$ cat src/rtl/bg_pkg.sv
// bg_pkg: shared definitions for the affine background walker.
//   bg_walk_state_t : line sequencer states (IDLE, WALK, DONE)
//   SCREEN_W        : pixels per scanline
//   ACC_W           : reference accumulator width (signed 20.8)
//   FRAC_W          : fixed-point fraction width
//   sext16()        : sign-extends a signed 8.8 affine parameter to ACC_W
package bg_pkg;

    typedef enum logic [1:0] {
        IDLE,
        WALK,
        DONE
    } bg_walk_state_t;

    localparam int unsigned SCREEN_W = 240;
    localparam int unsigned ACC_W    = 28;
    localparam int unsigned FRAC_W   = 8;

    function automatic logic [ACC_W-1:0] sext16(input logic [15:0] v);
        return {{(ACC_W-16){v[15]}}, v};
    endfunction

endpackage

$ cat src/rtl/bg_affine_accum.sv
// bg_affine_accum: loadable, step-adding accumulator (modulo 2^W).
//   clk_i, rst_i : clock, asynchronous active-high reset (clears to 0)
//   load_i       : load load_val_i (wins over step_i)
//   step_i       : add step_val_i
//   q_o          : registered value
//   d_o          : next-state value (what q_o becomes at the next edge)
module bg_affine_accum
    import bg_pkg::*;
#(
    parameter int unsigned W = ACC_W
) (
    input  logic         clk_i,
    input  logic         rst_i,
    input  logic         load_i,
    input  logic [W-1:0] load_val_i,
    input  logic         step_i,
    input  logic [W-1:0] step_val_i,
    output logic [W-1:0] q_o,
    output logic [W-1:0] d_o
);

    logic [W-1:0] val_q;
    logic [W-1:0] val_d;

    always_comb begin
        val_d = val_q;
        if (load_i) begin
            val_d = load_val_i;
        end else if (step_i) begin
            val_d = val_q + step_val_i;
        end
    end

    always_ff @(posedge clk_i or posedge rst_i) begin
        if (rst_i) begin
            val_q <= '0;
        end else begin
            val_q <= val_d;
        end
    end

    assign q_o = val_q;
    assign d_o = val_d;

endmodule

$ cat src/rtl/bg_affine_walker.sv
// bg_affine_walker: per-scanline sequencer for an affine BG layer.
// Walks SCREEN_W pixels per line_start, stepping the texture reference by
// PA/PC per pixel and PB/PD per line, and emits texel x/y plus oob over a
// valid/ready handshake.
//   clock, reset        : clock, asynchronous active-high reset
//   ref_load, ref_x/y   : load the line reference point (signed 20.8)
//   pa, pb, pc, pd      : signed 8.8 affine parameters
//   hmax, vmax, wrap    : layer size minus one, display-overflow wrap
//   mosaic_h            : horizontal mosaic size minus one
//   line_start          : begin a scanline (ignored while busy)
//   pix_ready/pix_valid : pixel handshake; x, y, oob, pix_idx qualify it
//   busy, line_done     : walking/finishing, one-cycle end-of-line pulse
// Optional feature: define BG_AFFINE_MOSAIC_EN for horizontal mosaic.
module bg_affine_walker
    import bg_pkg::*;
#(
    parameter int unsigned SCREEN_W = bg_pkg::SCREEN_W,
    parameter int unsigned ACC_W    = bg_pkg::ACC_W
) (
    input  logic             clock,
    input  logic             reset,
    input  logic             ref_load,
    input  logic [ACC_W-1:0] ref_x,
    input  logic [ACC_W-1:0] ref_y,
    input  logic [15:0]      pa,
    input  logic [15:0]      pb,
    input  logic [15:0]      pc,
    input  logic [15:0]      pd,
    input  logic [9:0]       hmax,
    input  logic [9:0]       vmax,
    input  logic             wrap,
    input  logic [3:0]       mosaic_h,
    input  logic             line_start,
    input  logic             pix_ready,
    output logic             pix_valid,
    output logic [9:0]       x,
    output logic [9:0]       y,
    output logic             oob,
    output logic [7:0]       pix_idx,
    output logic             busy,
    output logic             line_done
);

    localparam int unsigned INT_W = ACC_W - FRAC_W;

    bg_walk_state_t state_q;
    logic       pix_valid_q, oob_q, busy_q, line_done_q;
    logic [9:0] x_q, y_q;
    logic [7:0] pix_idx_q;

    logic             start, accept, last, adv;
    logic [ACC_W-1:0] step_x, step_y;
    logic [ACC_W-1:0] acc_x_q, acc_y_q, acc_x_d, acc_y_d;
    logic [ACC_W-1:0] lref_x_q, lref_y_q, lref_x_d, lref_y_d;
    logic [9:0]       tex_x, tex_y, x_d, y_d;
    logic             oob_x, oob_y, oob_d;

    assign start  = (state_q == IDLE) && line_start;
    assign accept = (state_q == WALK) && pix_ready;
    assign last   = (pix_idx_q == 8'(SCREEN_W - 1));

`ifdef BG_AFFINE_MOSAIC_EN
    logic [3:0]       mos_q;
    logic [ACC_W-1:0] mos_scale;

    // acc only moves once per mosaic block, so each move covers the whole
    // block width: pixels then read ref, ref, .., ref+(m+1)*pa, ...
    assign adv       = (mos_q == mosaic_h);
    assign mos_scale = {{(ACC_W-5){1'b0}}, ({1'b0, mosaic_h} + 5'd1)};
    assign step_x    = sext16(pa) * mos_scale;
    assign step_y    = sext16(pc) * mos_scale;

    always_ff @(posedge clock or posedge reset) begin
        if (reset) begin
            mos_q <= '0;
        end else if (start) begin
            mos_q <= '0;
        end else if (accept) begin
            mos_q <= (mos_q == mosaic_h) ? 4'd0 : mos_q + 4'd1;
        end
    end

    logic unused_ok;
    assign unused_ok = ^{acc_x_q, acc_y_q, lref_x_d, lref_y_d,
                         acc_x_d[FRAC_W-1:0], acc_y_d[FRAC_W-1:0]};
`else
    assign adv    = 1'b1;
    assign step_x = sext16(pa);
    assign step_y = sext16(pc);

    logic unused_ok;
    assign unused_ok = ^{mosaic_h, acc_x_q, acc_y_q, lref_x_d, lref_y_d,
                         acc_x_d[FRAC_W-1:0], acc_y_d[FRAC_W-1:0]};
`endif

    // Line reference: ref_load wins over the end-of-line PB/PD step.
    bg_affine_accum #(.W(ACC_W)) u_lref_x (
        .clk_i(clock), .rst_i(reset),
        .load_i(ref_load), .load_val_i(ref_x),
        .step_i(state_q == DONE), .step_val_i(sext16(pb)),
        .q_o(lref_x_q), .d_o(lref_x_d)
    );

    bg_affine_accum #(.W(ACC_W)) u_lref_y (
        .clk_i(clock), .rst_i(reset),
        .load_i(ref_load), .load_val_i(ref_y),
        .step_i(state_q == DONE), .step_val_i(sext16(pd)),
        .q_o(lref_y_q), .d_o(lref_y_d)
    );

    bg_affine_accum #(.W(ACC_W)) u_acc_x (
        .clk_i(clock), .rst_i(reset),
        .load_i(start), .load_val_i(lref_x_q),
        .step_i(accept && adv), .step_val_i(step_x),
        .q_o(acc_x_q), .d_o(acc_x_d)
    );

    bg_affine_accum #(.W(ACC_W)) u_acc_y (
        .clk_i(clock), .rst_i(reset),
        .load_i(start), .load_val_i(lref_y_q),
        .step_i(accept && adv), .step_val_i(step_y),
        .q_o(acc_y_q), .d_o(acc_y_d)
    );

    // Coordinates are derived from the accumulators' next state so the
    // registered x/y/oob line up with the pixel the accumulators now hold.
    always_comb begin
        tex_x = acc_x_d[FRAC_W +: 10];
        tex_y = acc_y_d[FRAC_W +: 10];
        oob_x = acc_x_d[ACC_W-1] || (acc_x_d[ACC_W-1:FRAC_W] > INT_W'(hmax));
        oob_y = acc_y_d[ACC_W-1] || (acc_y_d[ACC_W-1:FRAC_W] > INT_W'(vmax));
        x_d   = tex_x;
        y_d   = tex_y;
        oob_d = oob_x || oob_y;
        if (wrap) begin
            x_d   = tex_x & hmax;
            y_d   = tex_y & vmax;
            oob_d = 1'b0;
        end
    end

    always_ff @(posedge clock or posedge reset) begin
        if (reset) begin
            state_q     <= IDLE;
            pix_valid_q <= 1'b0;
            x_q         <= '0;
            y_q         <= '0;
            oob_q       <= 1'b0;
            pix_idx_q   <= '0;
            busy_q      <= 1'b0;
            line_done_q <= 1'b0;
        end else begin
            case (state_q)
                IDLE: begin
                    line_done_q <= 1'b0;
                    if (line_start) begin
                        state_q     <= WALK;
                        busy_q      <= 1'b1;
                        pix_valid_q <= 1'b1;
                        pix_idx_q   <= '0;
                        x_q         <= x_d;
                        y_q         <= y_d;
                        oob_q       <= oob_d;
                    end
                end
                WALK: begin
                    if (pix_ready) begin
                        if (last) begin
                            state_q     <= DONE;
                            pix_valid_q <= 1'b0;
                            line_done_q <= 1'b1;
                        end else begin
                            pix_idx_q <= pix_idx_q + 8'd1;
                            x_q       <= x_d;
                            y_q       <= y_d;
                            oob_q     <= oob_d;
                        end
                    end
                end
                DONE: begin
                    state_q     <= IDLE;
                    busy_q      <= 1'b0;
                    line_done_q <= 1'b0;
                end
                default: state_q <= IDLE;
            endcase
        end
    end

    assign pix_valid = pix_valid_q;
    assign x         = x_q;
    assign y         = y_q;
    assign oob       = oob_q;
    assign pix_idx   = pix_idx_q;
    assign busy      = busy_q;
    assign line_done = line_done_q;

endmodule

$ cat config.mk
export PLATFORM = ihp-sg13g2
export DESIGN_NAME = bg_affine_walker
export DESIGN_NICKNAME = d
export VERILOG_FILES = /design/src/rtl/bg_pkg.sv /design/src/rtl/bg_affine_accum.sv /design/src/rtl/bg_affine_walker.sv
export SDC_FILE = /design/constraint.sdc
export NUM_CORES = 1
export LEC_CHECK = 0
export BUFFER_PORTS_ARGS = -buffer_cell sg13g2_buf_2
export CORE_UTILIZATION = 39
export CTS_CLUSTER_DIAMETER = 120
export DETAILED_ROUTE_END_ITERATION = 16
export GPL_TIMING_DRIVEN = 0
export PLACE_DENSITY_LB_ADDON = 0.12
export SKIP_CTS_REPAIR_TIMING = 1
export SYNTH_ARGS = -nofsm -noshare
export SYNTH_HDL_FRONTEND = slang
export SYNTH_SLANG_ARGS = --single-unit
$ cat constraint.sdc
create_clock -name clock -period 4.3 [get_ports clock]
set_input_delay 0.43 -clock clock [delete_from_list [all_inputs] [get_ports clock]]
set_output_delay 0.43 -clock clock [all_outputs]
set_load 0.05 [all_outputs]
==> flow_summary_export.csv, run 1 <==
group,metric,value,unit
run_status,status,"finished with violations",
run_status,violations,"fanout limit",
clocking,cts_num_sinks,146,
global_routing,grt-ovfl-total,0,
clocking,cts_buffers,49,
placed_design,place_area,0.0254,mm²
global_routing,antenna_found_initial,0,
setup_path,crit_path_start,"state_q[1]$_DFFE_PP0P_",
timing,hold_viol_final,0,
layout,layout-drive-gt1-share,13.0,%
route,drcViolationCount,0,
yosys,syn_inst,1834,
route,dr_wl_metal3,32200,µm
yosys,synthFlopType,"dfrbpq_1",
yosys,yosysSeqAreaShare,30.4,%
setup_path,crit_chain,"buf_1 > nor2b_1 > and2_1 > buf_1 > buf_2 > buf_1 > buf_2 > buf_1 > buf_2 > buf_1 > buf_2 > buf_1 > buf_2 > buf_1 > buf_2 > buf_2 > buf_1 > buf_1 > a21oi_1 > a21oi_1 > a21o_1",
global_routing,grt_max_degree,17,
clocking,cts_max_level,5,
floorplanning,ios,182,
setup_path,path_buf_inv,16,
floorplanning,tap_cells,0,
yosys,synth_top_area_share,30.4,%
yosys,synth.largest_area_cell,"dfrbpq_1",
timing,finalClockSkew,0.00828,ns
placed_design,port_buffers,135,
setup_path,cpPeakStageDelay,0.26,ns
timing,tightest_slew,0.382,ns
timing,setup_viol,0,
global_routing,grt_pass1_vias,13614,
setup_path,cp_data_arrival_time,4.17,ns
floorplanning,fp.dieH,281,µm
route,routed_wl,66800,µm
min_path,hp-class,"in -> reg",
route,firstDrtPassIters,5,
pwr,peakVddDrop,3.41,mV
floorplanning,core,0.0593,mm²
yosys,synth_common_cells,"nand2_1, o21ai_1, buf_1",
timing,worst_slack,0.392,ns
route,routedWlPerCell,31.5,µm
clocking,cts_root_buf,"buf_8",
timing,fanout_violations,1,
yosys,syn_nets,1984,
route,postRouteAntennaNets,0,
floorplanning,fp.dieW,281,µm
clocking,clock_path_buffers,3,
clocking,insertion_delay,0.38,ns
min_path,hold_start,"ref_y[19]",
flow_run,maxCapViolCount,0,
global_routing,grt_use_total,11.0,%
setup_path,crit_slowest_cell,"buf_1",
timing,slew_headroom,84.7,%
timing,slew_viol_final,0,
layout,syn2layout_area_growth,14.6,%
yosys,yosysWarnings,1,
global_routing,grt_pass1_wl,98200,µm
route,vias,13628,
floorplanning,rows,64,
setup_path,cp_top_family,"buffers and inverters",
yosys,ys_seq_elements,146,
timing,post-route-period-util,90.9,%
setup_path,critPathMaxFanout,8,
yosys,yosys-top-cells-area,"dfrbpq_1, o21ai_1, nand2_1, buf_1, xnor2_1",
yosys,ys_types,37,
yosys,synth_area_per_cell,12.8,µm²
route,wl_metal4,3440,µm
pwr,power.leakage,2140,nW
layout,utilization,45.5,%
layout,nNetsFinal,2258,
placed_design,dpl_worst_slack,0.258,ns
setup_path,worstReg2RegStart,"state_q[1]$_DFFE_PP0P_",
placed_design,dp_hpwl,54600,µm
route,metal2_length,31200,µm
clocking,clkTransAtPathRegs,0.03,ns
route,drt_iter0_markers,1003,
route,vias_per_cell,6.43,
clocking,cts_tree,"done",
timing,fmax,256,MHz
floorplanning,start_util,39.7,%
layout,design_area,0.0270,mm²
timing,grt_setup_unrepaired,"false",
timing,min_period,3.91,ns
yosys,synth.most_common_cell,"nand2_1",
setup_path,end_kind,"flip-flop",
yosys,synth_area,0.0235,mm²
setup_path,crit_type,"reg -> reg",
pwr,powerDensity,249,mW/mm²
setup_path,critPathMostFrequentCell,"buf_1",
floorplanning,die_area,0.0788,mm²
layout,antennaDiodeCount,0,
setup_path,cp.required,4.56,ns
placed_design,gp_congestion,0.504,
setup_path,start_kind,"flip-flop",
[layer usage]
metal	global-route usage, %	up-vias	share of wire, %
Metal5	0	-	0
Metal4	0.717	0	5.1
Metal3	19.1	435	48
Metal2	24.9	6323	47
Metal1	-	6870	-
[tightest hold or removal path, delay by kind of cell]
family / cells / cell delay [ns]
buf+inv: 1 / 0.06
simple gates: 1 / 0.04
compound gates: 1 / 0.04
[report_power, final]
group          internal (W)  switching (W)
sequential          0.00233       0.000115
clock               0.00111       0.000553
combinational       0.00102        0.00158
total               0.00446        0.00225
[through the flow]
stage / setup TNS, ns / total power, W / cells / hold slack, ns
final: 0 / 0.00672 / 2120 / 0.215
after CTS: 0 / 0.00670 / 2120 / 0.186
after global placement: -29.08 / 0.00497 / 1969 / 0.272
after detailed placement: 0 / 0.00502 / 2057 / 0.275
after floorplan: 0 / 0.00436 / 1834 / 0.271
after global routing: 0 / 0.00708 / 2120 / 0.183
[path summary, 6_finish.rpt]
path | end | slack [ns] | cells after the start
max in group asynchronous | u_lref_x.q_o[4]$_DFFE_PP0P_ | 2.72 | 6
max reg2reg | u_acc_y.q_o[2]$_DFFE_PP0P_ | 0.39 | 21
min in group asynchronous | u_lref_x.q_o[1]$_DFFE_PP0P_ | 0.62 | 3
max | u_acc_y.q_o[2]$_DFFE_PP0P_ | 0.39 | 21
min | u_lref_y.q_o[19]$_DFFE_PP0P_ | 0.22 | 3
min reg2reg | y[4]$_DFFE_PP0P_ | 0.28 | 2
[placed cells by master (no fill, tap or decap), types with 26 or more instances in the layout]
cell,synthesis,routed
buf_1,177,264
o21ai_1,182,182
a21o_1,42,42
a22oi_1,60,60
nand4_1,26,26
buf_8,12,45
mux2_1,40,40
nor2b_1,30,30
a221oi_1,48,48
nand3_1,43,43
nor4_1,33,33
buf_2,40,176
a21oi_1,94,94
nor2_1,159,159
inv_1,101,115
nor3_1,75,75
nand2_1,184,184
xor2_1,39,39
and2_1,60,60
or2_1,37,37
dfrbpq_1,146,146
xnor2_1,80,80
[registers in the layout (all words and copies together), names as in the netlist]
signal	count
line_done	1
u_acc_y.q_o	28
busy	1
pix_idx	8
pix_valid	1
u_acc_x.q_o	28
u_lref_x.q_o	28
y	10
x	10
u_lref_y.q_o	28
oob	1
state_q	2
[final cells by class]
class                      instances  area [µm²]
buffer                           247        2280
clock buffer                      49        1500
clock inverter                    14        76.2
fill                            3779       32400
inverter                         101         550
multi-input combinational       1340       13500
sequential                       146        7150
timing repair buffer             223        1870
[cell families (layout without fill, tap and decap cells)]
kind of cell | count (synthesis) | after routing | synth area share, %
simple gates | 747 | 747 | 28.0
xor+xnor | 119 | 119 | 7.34
mux | 42 | 42 | 3.25
buf+inv | 348 | 634 | 12.0
flops | 146 | 146 | 30.4
compound gates | 432 | 432 | 19.0
Note: power is estimated with default switching activity, not from simulation.
==> run 2, diff against run 1 <==
Settings changed: REMOVE_ABC_BUFFERS from default to 1.
==> run 2 against run 1 <==
Compared with the run above: die area did not move; highest routed layer is now Metal5; wire length shrank 9.0%; worst hold slack worse by 0.0011 ns; via count decreased by 6.5%; clock power hardly changed; worst setup slack gained 0.40 ns; the flow still finishes with violations (fanout limit).
==> flow_summary_export.csv, run 2 (synthesis gave the netlist of run 1 again) <==
group,metric,value,unit
run_status,status,"finished with violations",
run_status,violations,"fanout limit",
clocking,clkTransAtPathRegs,0.03,ns
global_routing,grt_pass1_wl,90900,µm
floorplanning,fp.dieW,281,µm
timing,fmax,285,MHz
setup_path,start_kind,"flip-flop",
route,metal2_length,31200,µm
timing,grt_setup_unrepaired,"false",
global_routing,grt_pass1_vias,12786,
timing,slew_viol_final,0,
layout,syn2layout_area_growth,7.65,%
global_routing,antenna_found_initial,0,
min_path,hold_depth,3,
timing,hold-worst-slack,0.214,ns
min_path,hp-class,"in -> reg",
timing,fanout_violations,1,
global_routing,grt_use_total,10.1,%
layout,utilization,42.7,%
timing,min_period,3.50,ns
clocking,insertion_delay,0.38,ns
timing,finalClockSkew,0.00692,ns
pwr,power.leakage,2230,nW
placed_design,dp_hpwl,48500,µm
setup_path,cp.required,4.55,ns
clocking,clock_path_buffers,3,
clocking,cts_num_sinks,146,
floorplanning,core,0.0593,mm²
clocking,cts_root_buf,"buf_8",
clocking,cts_tree,"done",
timing,tightest_slew,0.631,ns
setup_path,critPathMaxFanout,8,
route,firstDrtPassIters,4,
layout,layout_commonest_cell,"nand2_1",
setup_path,crit_type,"reg -> reg",
placed_design,port_buffers,177,
global_routing,grt_max_degree,17,
layout,nNetsFinal,2089,
pwr,peakVddDrop,4.95,mV
placed_design,gp_congestion,0.516,
timing,setup_viol,0,
layout,layout-drive-gt1-share,12.6,%
route,vias,12747,
timing,hold_viol_final,0,
floorplanning,start_util,39.7,%
flow_run,maxCapViolCount,0,
route,drt_iter0_markers,662,
floorplanning,die_area,0.0788,mm²
layout,mostFrequentLayoutCells,"nand2_1, o21ai_1, buf_2, nor2_1, dfrbpq_1",
floorplanning,fp.dieH,281,µm
route,dr_wl_metal3,27900,µm
route,postRouteAntennaNets,0,
clocking,cts_max_level,5,
floorplanning,tap_cells,0,
setup_path,end_kind,"flip-flop",
route,drcViolationCount,0,
timing,slew_headroom,74.8,%
global_routing,grt-ovfl-total,0,
pwr,powerDensity,253,mW/mm²
setup_path,reg2reg_depth,16,
route,routed_wl,60800,µm
setup_path,cp_data_arrival_time,3.75,ns
floorplanning,rows,64,
clocking,cts_buffers,49,
floorplanning,ios,182,
route,routedWlPerCell,31.2,µm
timing,post-route-period-util,81.5,%
route,wl_metal4,1720,µm
layout,antennaDiodeCount,0,
route,vias_per_cell,6.53,
pwr,p_total,0.00641,W
run 2: worst paths after layout:
check,endpoint,from,slack [ns]
setup / recovery,oob$_DFFE_PP0P_,state_q[0]$_DFFE_PP0P_,0.80
setup reg to reg,oob$_DFFE_PP0P_,state_q[0]$_DFFE_PP0P_,0.80
hold / removal,u_lref_x.q_o[8]$_DFFE_PP0P_,ref_x[8],0.21
hold reg to reg,y[9]$_DFFE_PP0P_,y[9]$_DFFE_PP0P_,0.28
min in group asynchronous,u_lref_x.q_o[13]$_DFFE_PP0P_,reset,0.62
max in group asynchronous,y[6]$_DFFE_PP0P_,reset,2.82
run 2: layout make-up:
cell class	count	area, µm²
Fill cell	3821	34000
Clock inverter	14	76.2
Multi-Input combinational cell	1340	13500
Timing Repair Buffer	301	2510
Clock buffer	49	1500
Inverter	101	550
Sequential cell	146	7150
run 2: power breakdown:
part           total (W)  switching (W)  internal (W)
Combinational    0.00215        0.00134      0.000817
Clock            0.00166       0.000541       0.00111
Sequential       0.00260       0.000259       0.00234
run 2: metrics by stage:
stage | cell area [µm²] | instances | setup slack (ns) | TNS [ns]
global placement | 22900 | 1764 | -3.69 | -185.20
CTS | 25300 | 1951 | 0.630 | 0
detailed placement | 23800 | 1888 | 0.322 | 0
finish | 25300 | 1951 | 0.795 | 0
floorplan | 21300 | 1587 | 0.129 | 0
global route | 25300 | 1951 | 0.328 | 0
run 2: routing by layer:
layer | up-vias | track usage [%] | part of all wire (%)
Metal3 | 302 | 16.5 | 46
Metal4 | 2 | 0.153 | 2.8
Metal1 | 6535 | - | -
Metal5 | - | 0 | 0.0066
Metal2 | 5908 | 24.3 | 51
run 2: worst max-delay path, cell delays in order, from the launching register on:
cell and delay (ns):
dfrbpq_1 0.21, nor2b_1 0.12, nor2b_1 0.24, buf_1 0.22
buf_1 0.21, buf_1 0.22, nor2_1 0.13, buf_1 0.22
buf_1 0.22, a21oi_1 0.54, nand2_1 0.13, or4_1 0.18
or4_1 0.19, nor4_1 0.12, nand4_1 0.16, nor4_2 0.18
a22oi_1 0.08
==> run 3, diff against run 2 <==
Clock period 4.3 ns to 3.61 ns, I/O delays scaled along.
==> run 3 against run 2 <==
Compared with the run above: the flow still finishes with violations (fanout limit); via count about the same; global-route usage stayed put; first-iteration DRC count fell by 3.5%.
==> flow_summary_export.csv, run 3 (synthesis gave the netlist of run 1 again) <==
group,metric,value,unit
pwr,p_total,0.00764,W
placed_design,gp_congestion,0.516,
route,vias_per_cell,6.53,
clocking,cts_max_level,5,
pwr,powerDensity,301,mW/mm²
setup_path,cp.required,3.85,ns
placed_design,port_buffers,177,
pwr,peakVddDrop,5.90,mV
floorplanning,tap_cells,0,
clocking,clkTransAtPathRegs,0.03,ns
global_routing,grt_pass1_wl,90900,µm
global_routing,grtUsagemetal4,0.153,%
route,metal2_length,31000,µm
route,drt_iter0_markers,639,
global_routing,use_metal3,16.5,%
timing,fmax,308,MHz
setup_path,crit_type,"reg -> reg",
timing,post-route-period-util,89.9,%
route,routedWlPerCell,31.1,µm
global_routing,busiest_layer,"Metal2",
clocking,cts_buffers,49,
global_routing,antenna_found_initial,0,
route,drcViolationCount,0,
floorplanning,rows,64,
timing,setup_viol,0,
layout,antennaDiodeCount,0,
layout,layout-drive-gt1-share,12.9,%
floorplanning,die_area,0.0788,mm²
route,dr_wl_metal3,27700,µm
layout,nNetsFinal,2093,
route,wl_metal4,1960,µm
timing,hold_viol_final,0,
floorplanning,fp.dieH,281,µm
clocking,cts_num_sinks,146,
route,postRouteAntennaNets,0,
global_routing,use_metal2,24.3,%
global_routing,grt_use_total,10.1,%
setup_path,start_kind,"flip-flop",
timing,slew_headroom,78.6,%
setup_path,crit_chain,"nand2_1 > o21ai_1 > a221oi_1 > a221oi_1 > buf_1 > buf_1 > and2_1 > a221oi_1 > o21ai_1 > nand4_1 > xor2_1 > nor4_1 > nor2b_1 > a21o_1 > o21ai_1 > a22oi_1",
timing,fanout_violations,1,
min_path,hp-class,"in -> reg",
run_status,status,"finished with violations",
floorplanning,ios,182,
placed_design,place_area,0.0238,mm²
layout,design_area,0.0254,mm²
floorplanning,core,0.0593,mm²
setup_path,cp_data_arrival_time,3.49,ns
timing,tightest_slew,0.537,ns
global_routing,grt_pass1_vias,12786,
timing,tns,0,ns
global_routing,grt-ovfl-total,0,
setup_path,r2r_slack,0.36,ns
flow_run,maxCapViolCount,0,
setup_path,crit_slowest_cell,"nand4_1",
timing,hold-worst-slack,0.146,ns
layout,mostFrequentLayoutCells,"nand2_1, o21ai_1, buf_2, nor2_1, dfrbpq_1",
setup_path,end_kind,"flip-flop",
floorplanning,start_util,39.7,%
timing,finalClockSkew,0.00715,ns
timing,slew_viol_final,0,
setup_path,critPathMaxFanout,8,
pwr,power.leakage,2230,nW
floorplanning,fp.dieW,281,µm
placed_design,dp_hpwl,48500,µm
timing,grt_setup_unrepaired,"false",
clocking,insertion_delay,0.38,ns
layout,syn2layout_area_growth,7.86,%
clocking,clock_path_buffers,3,
run_status,violations,"fanout limit",
layout,fillers,3821,
setup_path,cpPeakStageDelay,0.31,ns
global_routing,grt_max_degree,17,
clocking,cts_tree,"done",
route,routed_wl,60800,µm
route,vias,12758,
layout,layout_commonest_cell,"nand2_1",
clocking,cts_root_buf,"buf_8",
timing,min_period,3.25,ns
route,firstDrtPassIters,5,
run 3: area by class of cell:
type                    instances  area (µm²)  area share [%]
repair buffers                305        2540            10.0
clock inverters                14        76.2           0.300
multi-input cells            1340       13600            53.4
flip-flops and latches        146        7150            28.2
clock buffers                  49        1500            5.93
inverters                     101         550            2.17
run 3: layer usage:
metal | vias to the layer above | part of all wire [%]
Metal1 | 6545 | -
Metal2 | 5900 | 51
Metal3 | 306 | 46
Metal4 | 7 | 3.2
Metal5 | - | 0.15
run 3: final timing paths:
kind / start / cells past startpoint / endpoint
setup / recovery: u_acc_y.q_o[0]$_DFFE_PP0P_ / 16 / oob$_DFFE_PP0P_
hold / removal: ref_x[8] / 3 / u_lref_x.q_o[8]$_DFFE_PP0P_
setup reg to reg: u_acc_y.q_o[0]$_DFFE_PP0P_ / 16 / oob$_DFFE_PP0P_
hold reg to reg: y[9]$_DFFE_PP0P_ / 2 / y[9]$_DFFE_PP0P_
max in group asynchronous: reset / 6 / y[6]$_DFFE_PP0P_
min in group asynchronous: reset / 3 / u_lref_x.q_o[13]$_DFFE_PP0P_
run 3: report_power, final:
part	switching [W]	internal [W]	total, W
sequential	0.000309	0.00278	0.00309
combinational	0.00159	0.000986	0.00258
clock	0.000641	0.00133	0.00197
total	0.00254	0.00510	0.00764
run 3: worst max-delay path: cells and delay by family, from the launching register on:
family	cells	cell delay, ns
AND/OR/NAND/NOR	5	1.04
AO/OA/AOI/OAI	8	1.33
buffers and inverters	2	0.36
flip-flops	1	0.20
XOR/XNOR	1	0.17
run 3: stage by stage:
stage,setup WS (ns),util (%),instances
2_1_floorplan,-0.492,-,1587
3_3_place_gp,-4.32,38.5,1764
3_5_place_dp,-0.299,40.0,1888
4_1_cts,-0.0601,42.7,1951
5_1_grt,0.0402,42.8,1955
6_report,0.364,42.8,1955
